File: src/rtl/cdc_handshake_rx.sv
// cdc_handshake_rx
//   Receive side of a toggle/ack clock-domain-crossing handshake. A change on
//   the (already synchronized) request toggle starts a settle interval, after
//   which the source-held word is captured and offered on a valid/ready port.
//   Acceptance flips the acknowledge toggle back toward the source domain.
//
// Ports
//   clk, rst_n     destination clock, async active-low reset
//   req_tgl_sync   synchronized request toggle
//   data_in        source word, held stable by the source until it sees ack
//   data_ready     downstream accepts data_out this cycle
//   data_out       captured word, held until the next capture
//   data_valid     data_out valid, held until accepted
//   ack_tgl        acknowledge toggle (registered, glitch-free)
//   busy           high while settling or presenting data
//   proto_err      sticky: source toggled again before being acknowledged
//   xfer_cnt       completed-transfer count, wraps at 16 bits
module cdc_handshake_rx #(
  parameter int unsigned DATA_WIDTH    = 32,
  parameter int unsigned SETTLE_CYCLES = 2
) (
  input  logic                  clk,
  input  logic                  rst_n,
  input  logic                  req_tgl_sync,
  input  logic [DATA_WIDTH-1:0] data_in,
  input  logic                  data_ready,
  output logic [DATA_WIDTH-1:0] data_out,
  output logic                  data_valid,
  output logic                  ack_tgl,
  output logic                  busy,
  output logic                  proto_err,
  output logic [15:0]           xfer_cnt
);

  typedef enum logic [1:0] {
    IDLE   = 2'd0,
    SETTLE = 2'd1,
    VALID  = 2'd2
  } state_t;

  state_t     state;
  logic       req_prev;
  logic [3:0] cnt;
  logic       evt;

  // req_prev only follows the toggle in IDLE, so an early toggle stays
  // pending and is picked up once the current transfer has been acked.
  assign evt  = req_tgl_sync ^ req_prev;
  assign busy = (state != IDLE);

  always_ff @(posedge clk or negedge rst_n) begin
    if (!rst_n) begin
      state      <= IDLE;
      req_prev   <= 1'b0;
      cnt        <= 4'd0;
      data_out   <= '0;
      data_valid <= 1'b0;
      ack_tgl    <= 1'b0;
      proto_err  <= 1'b0;
      xfer_cnt   <= 16'd0;
    end else begin
      case (state)
        IDLE: begin
          if (evt) begin
            req_prev <= req_tgl_sync;
            cnt      <= 4'(SETTLE_CYCLES);
            state    <= SETTLE;
          end
        end
        SETTLE: begin
          if (evt) proto_err <= 1'b1;
          if (cnt == 4'd0) begin
            data_out   <= data_in;
            data_valid <= 1'b1;
            state      <= VALID;
          end else begin
            cnt <= cnt - 4'd1;
          end
        end
        VALID: begin
          if (evt) proto_err <= 1'b1;
          if (data_ready) begin
            ack_tgl    <= ~ack_tgl;
            data_valid <= 1'b0;
            xfer_cnt   <= xfer_cnt + 16'd1;
            state      <= IDLE;
          end
        end
        default: state <= IDLE;
      endcase
    end
  end

endmodule

File: config.mk
export PLATFORM = ihp-sg13g2
export DESIGN_NAME = cdc_handshake_rx
export DESIGN_NICKNAME = d
export VERILOG_FILES = /design/src/rtl/cdc_handshake_rx.sv
export SDC_FILE = /design/constraint.sdc
export NUM_CORES = 1
export LEC_CHECK = 0
export ABC_AREA = 1
export BUFFER_PORTS_ARGS = -buffer_cell sg13g2_buf_2
export CAP_MARGIN = 20
export CORE_MARGIN = 25
export CORE_UTILIZATION = 45
export DETAILED_ROUTE_END_ITERATION = 8
export PLACE_DENSITY = 0.83
export REMOVE_ABC_BUFFERS = 1
export SLEW_MARGIN = 0
export SYNTH_ARGS = -nofsm -noshare
export SYNTH_HDL_FRONTEND = slang
export SYNTH_SLANG_ARGS = --single-unit
export TNS_END_PERCENT = 20
File: constraint.sdc
create_clock -name clk -period 1.4 [get_ports clk]
set_clock_uncertainty 0.1 [all_clocks]
set_input_delay 0.14 -clock clk [delete_from_list [all_inputs] [get_ports clk]]
set_output_delay 0.14 -clock clk [all_outputs]
set_load 0.05 [all_outputs]
==> results_dict.tcl, run 1 <==
set metrics [dict create \
    run_status "finished, violations left" \
    failing_checks "fanout limit, setup timing" \
    worstSetupEndpointType "register" \
    min_delay_path_depth 1 \
    worst-path-max-fanout 4 \
    drt_wirelength_um 9530 \
    floorplan.die_area_um2 21500 \
    power_density_nw_per_um2 1150 \
    metal4WireLength_um 58 \
    grt_max_degree 17 \
    io_pins 88 \
    worst-path-stages 9 \
    grt_util_all_layers_pct 6.28 \
    setup_violations 1 \
    synth_ff_type "sg13g2_dfrbpq_1" \
    synth-seq-cells 58 \
    globalplace.congestion 0.552 \
    htreeDepth 4 \
    drv_fanout 1 \
    detailedPlacementHpwl_um 6840 \
    multi_input_area_um2 1230 \
    area_delta_synth_final_pct 46.4 \
    timing.setup.critical_path_class "in -> reg" \
    nNetsFinal 372 \
    yosys.cell_types.count 19 \
    chipWidth_um 147 \
    critical-path-top-delay-family "simple AND/OR/NAND/NOR gates" \
    timing.final.max_slew_violations 0 \
    clock_tree.buffer_depth 2 \
    finalHoldViolCount 0 \
    yosys_warnings 1 \
    fin_cells 340 \
    floorplan.die.height_um 147 \
    tapcell.inserted 0 \
    vias 1742 \
    synthCells 174 \
    drt_first_pass_iters 4 \
    placement.io_buffers 87 \
    wirelength_metal2_um 5460 \
    worst_setup_path_start_kind "input pin" \
    n_antenna_cell 0 \
    synth_largest_area_cell "sg13g2_dfrbpq_1" \
    synthTopCellsByArea "sg13g2_dfrbpq_1 (68%), sg13g2_mux2_1 (14%), sg13g2_xnor2_1 (2.4%)" \
    period_minus_slack_ps 1420 \
    power.leakage_uw 0.239 \
    worst_stage_delay_on_the_critical_path_ps 350 \
    final_cell_area_um2 6150 \
    crit_path_top_delay_cell "sg13g2_dlygate4sd3_1" \
    synth.top_cells.by_count "sg13g2_dfrbpq_1 (58), sg13g2_mux2_1 (33), sg13g2_inv_1 (14)" \
    yosysTopAreaCellShare_pct 67.6 \
    worst-slew-pin-transition_ps 219 \
    library_cell_with_the_highest_instance_count_after_synthesis "sg13g2_dfrbpq_1" \
    core_area_um2 9070 \
    fill_cell_total_of_the_finished_layout 403 \
    final_min_period_over_clock_period_pct 101 \
    post_synth.cell_area_avg_um2 24.2 \
    grt_pass1_wl_um 14200 \
    fmax_mhz 706 \
    grt_overflow 0 \
    crit_arrival_ps 1510 \
    average_detailed_routed_wire_length_per_instance_um 28.0 \
    worst_skew_pair.late_latency_ps 330 \
    drive_gt1_share_pct 34.4 \
    synth.yosys.seq_area_share_pct 67.6 \
    initial_utilization_pct 46.3 \
    numCtsBuffers 17 \
    totalNegativeSetupSlack_ps -16.9 \
    count_of_clock_tree_sinks 58 \
    ff_latch_area_um2 2850 \
    placed_cells 282 \
    first_global_vias 1924 \
    synth.cell_area_um2 4200 \
    layout_setup_ws_ps -16.9 \
    reg2regPathDepth 8 \
    worst_ep_required_time_ps 1490 \
    critical_path.cell_chain "dlygate4sd3_1 -> buf_2 -> nand3_1 -> nor2_2 -> nand4_1 -> nor3_2 -> nand4_1 -> nor3_2 -> xor2_1" \
    cts.reportedPaths.clkPinSlew_ps 30 \
    core.rowCount 25 \
    drc 0 \
    metal3_length_um 4010 \
    drt-vias-per-instance 5.12 \
    type_of_the_most_critical_hold_path "reg -> reg" \
    drt.antenna.violating_nets 0 \
    grt_setup_unrepaired "true" \
    worst_path_buf_inv 2 \
    max_capacitance_violation_count 0 \
    dp_slack_ps 27.1 \
    clock_tree_from_tritoncts "built" \
    post_dp_cell_area_um2 5150 \
    grt_antenna_before_repair 0 \
    slew-limit-headroom_pct 91.3 \
    drt_iter0_drc 129 \
    max-vdd-ir-drop_uv 10200 \
    clock_tree.root_cell "sg13g2_buf_4" \
]
flip-flops by register name, indices dropped and copies added, names as in the netlist:
signal      flops
data_out       32
data_valid      1
ack_tgl         1
proto_err       1
cnt             4
state           2
xfer_cnt       16
req_prev        1
final cells by class:
cell class | count | share of cell area (%)
flip-flops and latches | 58 | 46.3
repair buffers | 148 | 25.4
multi-input cells | 96 | 20.0
clock buffers | 17 | 6.37
inverters | 15 | 1.42
clock inverters | 6 | 0.531
metrics by stage:
step                hold slack [ps]  total power (uW)  util (%)
global placement                170              5620      56.8
global route                    193              7390      67.8
detailed placement              172              5680      56.8
floorplan                       137              4970         -
finish                          177              7080      67.8
CTS                             181              7100      67.8
final timing paths:
| check | start | end | slack (ps) |
|---|---|---|---|
| setup / recovery | data_ready | xfer_cnt[13] | -20 |
| hold / removal | ack_tgl | ack_tgl | 180 |
| setup reg to reg | state[0] | xfer_cnt[13] | 10 |
| hold reg to reg | ack_tgl | ack_tgl | 180 |
| max in group asynchronous | rst_n | data_out[20] | 520 |
| min in group asynchronous | rst_n | data_out[18] | 320 |
timing repair:
action,CTS,global route
hold buffers,35,0
setup endpoints to repair,0,4
setup buffers,0,0
gates resized for setup,0,3
hold endpoints to repair,36,0
per-layer routing:
| metal | GRT usage (%) | part of all wire [%] |
|---|---|---|
| Metal5 | 0 | 0 |
| Metal4 | 0 | 0.61 |
| Metal3 | 9.60 | 42 |
| Metal2 | 16.3 | 57 |
where the power goes:
group          switching [uW]  internal (uW)  total (uW)
Sequential                237           3120        3350
Clock                     480            872        1350
Combinational            1490            884        2370
Total                    2210           4870        7080
cells by family after synthesis:
| group | Yosys count | share of synthesized area [%] |
|---|---|---|
| AO/OA/AOI/OAI | 11 | 2.37 |
| XOR/XNOR | 12 | 4.15 |
| buffers and inverters | 20 | 3.11 |
| flip-flops | 58 | 67.6 |
| multiplexers | 33 | 14.2 |
| AND/OR/NAND/NOR | 40 | 8.51 |
placed cells by master, fill, tap and decap left out:
cell type / count
sg13g2_nor3_2: 3
sg13g2_buf_2: 91
sg13g2_dfrbpq_1: 55
sg13g2_buf_1: 21
sg13g2_dfrbpq_2: 3
sg13g2_nand2b_1: 2
sg13g2_nor2_2: 1
sg13g2_xnor2_1: 7
sg13g2_inv_4: 1
sg13g2_nor2b_1: 5
sg13g2_buf_8: 16
sg13g2_xor2_1: 5
sg13g2_dlygate4sd3_1: 35
sg13g2_nand2_1: 13
sg13g2_buf_4: 2
sg13g2_nor3_1: 2
sg13g2_nor2_1: 5
sg13g2_nand4_1: 2
sg13g2_mux2_1: 33
sg13g2_o21ai_1: 8
sg13g2_nand3_1: 7
sg13g2_a21oi_1: 3
sg13g2_inv_1: 20
Note: power is estimated with default switching activity, not from simulation.
==> run 2: changes to the inputs <==
--- a/config.mk
+++ b/config.mk
@@ -11,6 +11,7 @@
 export CORE_MARGIN = 25
 export CORE_UTILIZATION = 45
 export DETAILED_ROUTE_END_ITERATION = 8
+export GPL_TIMING_DRIVEN = 0
 export PLACE_DENSITY = 0.83
 export REMOVE_ABC_BUFFERS = 1
 export SLEW_MARGIN = 0
==> results_dict.tcl, run 2 (synthesized netlist as in run 1, its figures left out) <==
set metrics [dict create \
    run_status "finished, violations left" \
    failing_checks "fanout limit, setup timing" \
    clock_tree.buffer_depth 2 \
    drive_gt1_share_pct 35.0 \
    drt.antenna.violating_nets 0 \
    worst_setup_path_start_kind "register" \
    pwr-share-comb_pct 33.6 \
    drt_wirelength_um 9770 \
    worst_skew_pair.late_latency_ps 330 \
    fin_cells 351 \
    power.leakage_uw 0.238 \
    metal4WireLength_um 78 \
    grt_util_all_layers_pct 6.50 \
    crit_arrival_ps 1540 \
    area_delta_synth_final_pct 48.9 \
    wirelength_metal2_um 5630 \
    floorplan.die_area_um2 21500 \
    drt_iter0_drc 90 \
    power_density_nw_per_um2 1130 \
    io_pins 88 \
    numCtsBuffers 17 \
    vias 1842 \
    largest_register "data_out" \
    post_dp_cell_area_um2 5050 \
    final_min_period_over_clock_period_pct 102 \
    setup_violations 13 \
    worst_ep_required_time_ps 1510 \
    grt_max_degree 17 \
    max_capacitance_violation_count 0 \
    sequentialPowerShare_pct 47.4 \
    first_global_vias 1963 \
    floorplan.die.height_um 147 \
    average_detailed_routed_wire_length_per_instance_um 27.8 \
    cellInternalPower_uw 4880 \
    clock_tree_from_tritoncts "built" \
    slew-limit-headroom_pct 91.0 \
    total_switching_power_uw 2190 \
    cts.reportedPaths.clkPinSlew_ps 30 \
    tapcell.inserted 0 \
    final_cell_area_um2 6260 \
    period_minus_slack_ps 1430 \
    count_of_clock_tree_sinks 58 \
    finalHoldViolCount 0 \
    placement.io_buffers 87 \
    clock_tree.root_cell "sg13g2_buf_4" \
    crit_path_top_delay_cell "sg13g2_dfrbpq_2" \
    timing.setup.critical_path_class "reg -> reg" \
    drt_first_pass_iters 4 \
    globalplace.congestion 0.546 \
    htreeDepth 4 \
    grt_overflow 0 \
    drc 0 \
    critical_path.cell_chain "inv_4 -> nand3_1 -> nor2_2 -> nand4_1 -> nor3_2 -> nand4_1 -> nor3_2 -> nand3_1 -> nand2_2" \
    grt_antenna_before_repair 0 \
    grt_setup_unrepaired "true" \
    initial_utilization_pct 46.3 \
    clkPwrFrac_pct 19.0 \
    fmax_mhz 698 \
    worst_stage_delay_on_the_critical_path_ps 190 \
    worst-path-max-fanout 4 \
    drv_fanout 1 \
    grt_pass1_wl_um 14800 \
    metal3_length_um 4060 \
    fin_total_pwr_uw 7070 \
    placed_cells 270 \
    n_antenna_cell 0 \
    chipWidth_um 147 \
    max-vdd-ir-drop_uv 9650 \
    timing.final.max_slew_violations 0 \
    layout.cells.most_common "sg13g2_buf_2" \
    layout_setup_ws_ps -33.7 \
    detailedPlacementHpwl_um 6930 \
    flip_flop_count_of_the_largest_register_all_copies_and_words_added 32 \
    core_area_um2 9070 \
    postLayoutCoreUtil_pct 69.0 \
    power.switching_fraction_pct 30.9 \
    startpoint "state[0]" \
    final_cell_mix "sg13g2_buf_2 (93), sg13g2_dfrbpq_1 (56), sg13g2_dlygate4sd3_1 (34)" \
    nNetsFinal 383 \
    crit-reg2reg-launch "state[0]" \
    worst-slew-pin-transition_ps 226 \
    drt-vias-per-instance 5.25 \
    fill_cell_total_of_the_finished_layout 379 \
    type_of_the_most_critical_hold_path "in -> async" \
    worstSetupEndpointType "register" \
    worst_path_buf_inv 1 \
    top_regs "data_out x32, xfer_cnt x16, cnt x4" \
    core.rowCount 25 \
    critical-path-top-delay-family "simple AND/OR/NAND/NOR gates" \
]
run 2: changes by cell type in the layout (fill, tap and decap cells not counted), sizes merged:
cell	change
buf	+12
dlygate4sd3	-1
run 2: routing by layer:
| metal | vias to the layer above | track usage [%] | share of wire, % |
|---|---|---|---|
| Metal3 | 21 | 9.46 | 42 |
| Metal2 | 841 | 17.5 | 58 |
| Metal1 | 980 | - | - |
| Metal4 | 0 | 0 | 0.80 |
| Metal5 | - | 0 | 0 |
run 2: repair_timing:
item                       4_1_cts  5_1_grt
cloned                           0        0
resized for setup                7        9
hold endpoints to repair        35        0
pin swaps                       10       10
hold buffers                    34        0
setup buffers                   26        3
setup endpoints to repair       31       21
run 2: area by class of cell:
type	instances	area [um^2]	share of cell area, %
Clock inverter	6	32.7	0.522
Multi-Input combinational cell	96	1250	20.0
Clock buffer	17	392	6.26
Inverter	15	87.1	1.39
Timing Repair Buffer	159	1650	26.3
Sequential cell	58	2840	45.5
run 2: worst paths after layout:
| kind | slack (ps) | endpoint | depth (start not counted) |
|---|---|---|---|
| hold reg to reg | 180 | ack_tgl | 1 |
| setup / recovery | -30 | xfer_cnt[14] | 9 |
| min in group clk | 70 | xfer_cnt[3] | 5 |
| max in group asynchronous | 600 | ack_tgl | 4 |
| hold / removal | 30 | xfer_cnt[5] | 2 |
| setup reg to reg | -30 | xfer_cnt[14] | 9 |
run 2: power groups by stage:
stage / logic, uW / clock network (uW) / registers [uW]
5_1_grt: 2520 / 1450 / 3410
3_5_place_dp: 2290 / 0 / 3360
2_1_floorplan: 763 / 0 / 4210
6_report: 2380 / 1340 / 3350
3_3_place_gp: 2290 / 0 / 3350
4_1_cts: 2360 / 1370 / 3360
run 2: through the flow:
| stage | hold slack (ps) | TNS (ps) | setup WS, ps |
|---|---|---|---|
| final | 33.8 | -233 | -33.7 |
| after global routing | 40.9 | -2150 | -182 |
| after CTS | 42.2 | -403 | -120 |
| after detailed placement | 172 | -5370 | -490 |
| after global placement | 169 | -37600 | -1070 |
| after floorplan | 137 | -20510 | -585 |
==> run 3: changes to the inputs <==
--- a/config.mk
+++ b/config.mk
@@ -9,10 +9,11 @@
 export BUFFER_PORTS_ARGS = -buffer_cell sg13g2_buf_2
 export CAP_MARGIN = 20
 export CORE_MARGIN = 25
-export CORE_UTILIZATION = 45
+export CORE_UTILIZATION = 46
+export CTS_BUF_LIST = sg13g2_buf_8
 export DETAILED_ROUTE_END_ITERATION = 8
 export GPL_TIMING_DRIVEN = 0
-export PLACE_DENSITY = 0.83
+export PLACE_DENSITY = 0.85
 export REMOVE_ABC_BUFFERS = 1
 export SLEW_MARGIN = 0
 export SYNTH_ARGS = -nofsm -noshare
==> constraint.sdc (replaced) <==
create_clock -name clk -period 1.3 [get_ports clk]
set_clock_uncertainty 0.1 [all_clocks]
set_input_delay 0.13 -clock clk [delete_from_list [all_inputs] [get_ports clk]]
set_output_delay 0.13 -clock clk [all_outputs]
set_load 0.05 [all_outputs]
==> results_dict.tcl, run 3 (synthesized netlist as in run 1, its figures left out) <==
set metrics [dict create \
    worst_stage_delay_on_the_critical_path_ps 200 \
    crit_arrival_ps 1440 \
    core_area_um2 8620 \
    total_switching_power_uw 2360 \
    drt.antenna.violating_nets 0 \
    drc 0 \
    layout.cells.most_common "sg13g2_buf_2" \
    startpoint "state[0]" \
    fmax_mhz 694 \
    drv_fanout 1 \
    timing.setup.critical_path_class "reg -> reg" \
    worst_skew_pair.late_latency_ps 220 \
    finalHoldViolCount 0 \
    clock_tree.buffer_depth 2 \
    run_status "finished, violations left" \
    crit_path_top_delay_cell "sg13g2_dfrbpq_2" \
    slew-limit-headroom_pct 89.7 \
    period_minus_slack_ps 1440 \
    crit-reg2reg-launch "state[0]" \
    final_cell_mix "sg13g2_buf_2 (93), sg13g2_dfrbpq_1 (56), sg13g2_mux2_1 (33)" \
    totalNegativeSetupSlack_ps -1540 \
    chipWidth_um 146 \
    critical-path-top-delay-family "buffers and inverters" \
    detailedPlacementHpwl_um 6900 \
    largest_register "data_out" \
    count_of_clock_tree_sinks 58 \
    power.leakage_uw 0.217 \
    numCtsBuffers 17 \
    clock_tree_from_tritoncts "built" \
    clkPwrFrac_pct 19.1 \
    floorplan.die_area_um2 21200 \
    sequentialPowerShare_pct 47.5 \
    worst_setup_path_start_kind "register" \
    metal3_length_um 4230 \
    initial_utilization_pct 48.7 \
    htreeDepth 4 \
    cts.reportedPaths.clkPinSlew_ps 30 \
    grt_util_all_layers_pct 6.47 \
    critical_path.cell_chain "inv_4 -> buf_1 -> nor2_1 -> nand3_1 -> buf_1 -> buf_2 -> buf_2 -> mux2_1" \
    fin_total_pwr_uw 7630 \
    first_global_vias 1993 \
    failing_checks "fanout limit, setup timing" \
    power_density_nw_per_um2 1250 \
    drt_iter0_drc 111 \
    max-vdd-ir-drop_uv 10600 \
    drt-vias-per-instance 5.20 \
    floorplan.die.height_um 146 \
    worst_path_buf_inv 5 \
    n_antenna_cell 0 \
    top_regs "data_out x32, xfer_cnt x16, cnt x4" \
    pwr-share-comb_pct 33.3 \
    layout_setup_ws_ps -141 \
    grt_pass1_wl_um 14400 \
    drt_first_pass_iters 4 \
    grt_overflow 0 \
    setup_violations 14 \
    drive_gt1_share_pct 35.3 \
    metal4WireLength_um 137 \
    grt_antenna_before_repair 0 \
    io_pins 88 \
    timing.final.max_slew_violations 0 \
    grt_setup_unrepaired "true" \
    min_from "data_in[6]" \
    postLayoutCoreUtil_pct 70.9 \
    globalplace.congestion 0.553 \
    core.rowCount 24 \
    worst-slew-pin-transition_ps 257 \
    wirelength_metal2_um 5310 \
    grt_max_degree 17 \
    tapcell.inserted 0 \
    nNetsFinal 369 \
    final_min_period_over_clock_period_pct 111 \
    power.switching_fraction_pct 31.0 \
    area_delta_synth_final_pct 45.4 \
    type_of_the_most_critical_hold_path "in -> reg" \
    vias 1751 \
    worst_ep_required_time_ps 1300 \
    clock_tree.root_cell "sg13g2_buf_8" \
    average_detailed_routed_wire_length_per_instance_um 28.7 \
    cellInternalPower_uw 5260 \
    worstSetupEndpointType "register" \
    placement.io_buffers 87 \
    max_capacitance_violation_count 0 \
    flip_flop_count_of_the_largest_register_all_copies_and_words_added 32 \
    timing.hold.ws_ps 14.6 \
    worst-path-max-fanout 8 \
    drt_wirelength_um 9680 \
]
[run 3: final cells by class]
cell class / count / area (um^2)
sequential: 58 / 2840
fill: 348 / 2510
timing repair buffer: 145 / 1500
multi-input combinational: 96 / 1240
clock buffer: 17 / 401
inverter: 15 / 87.1
clock inverter: 6 / 32.7
[run 3: per-layer routing]
metal | track usage [%] | part of all wire (%) | vias up
Metal1 | - | - | 954
Metal2 | 16.1 | 55 | 779
Metal3 | 10.2 | 44 | 18
Metal4 | 0.299 | 1.4 | 0
Metal5 | 0 | 0 | -
[run 3: per-stage QoR]
stage	instances	setup slack (ps)	area (um^2)
3_3_place_gp	256	-1180	4950
2_1_floorplan	169	-685	4160
3_5_place_dp	270	-577	5050
4_1_cts	329	-190	5980
5_1_grt	337	-272	6110
6_report	337	-141	6110
[run 3: path summary, 6_finish.rpt]
| kind | end | slack [ps] | cells past startpoint |
|---|---|---|---|
| min in group asynchronous | xfer_cnt[5] | 120 | 2 |
| worst max-delay path | data_out[28] | -140 | 8 |
| worst min-delay path | data_out[6] | 10 | 2 |
| worst min register to register | xfer_cnt[15] | 180 | 1 |
| worst max register to register | data_out[28] | -140 | 8 |
| max in group asynchronous | xfer_cnt[1] | 370 | 4 |
[run 3: power groups by stage]
| stage | clock (uW) | combinational, uW | sequential (uW) |
|---|---|---|---|
| after detailed placement | 0 | 2470 | 3610 |
| final | 1460 | 2540 | 3620 |
| after floorplan | 0 | 822 | 4530 |
| after global routing | 1570 | 2700 | 3680 |
| after CTS | 1480 | 2530 | 3610 |
| after global placement | 0 | 2460 | 3610 |
[run 3: repair_timing]
action                                 CTS  global route
pin swaps                                9             5
setup endpoints to repair               38            39
gates cloned                             0             0
hold buffers                            25             6
endpoints found under the hold margin   25             6
setup buffers                           11             2
resized for setup                        6             4
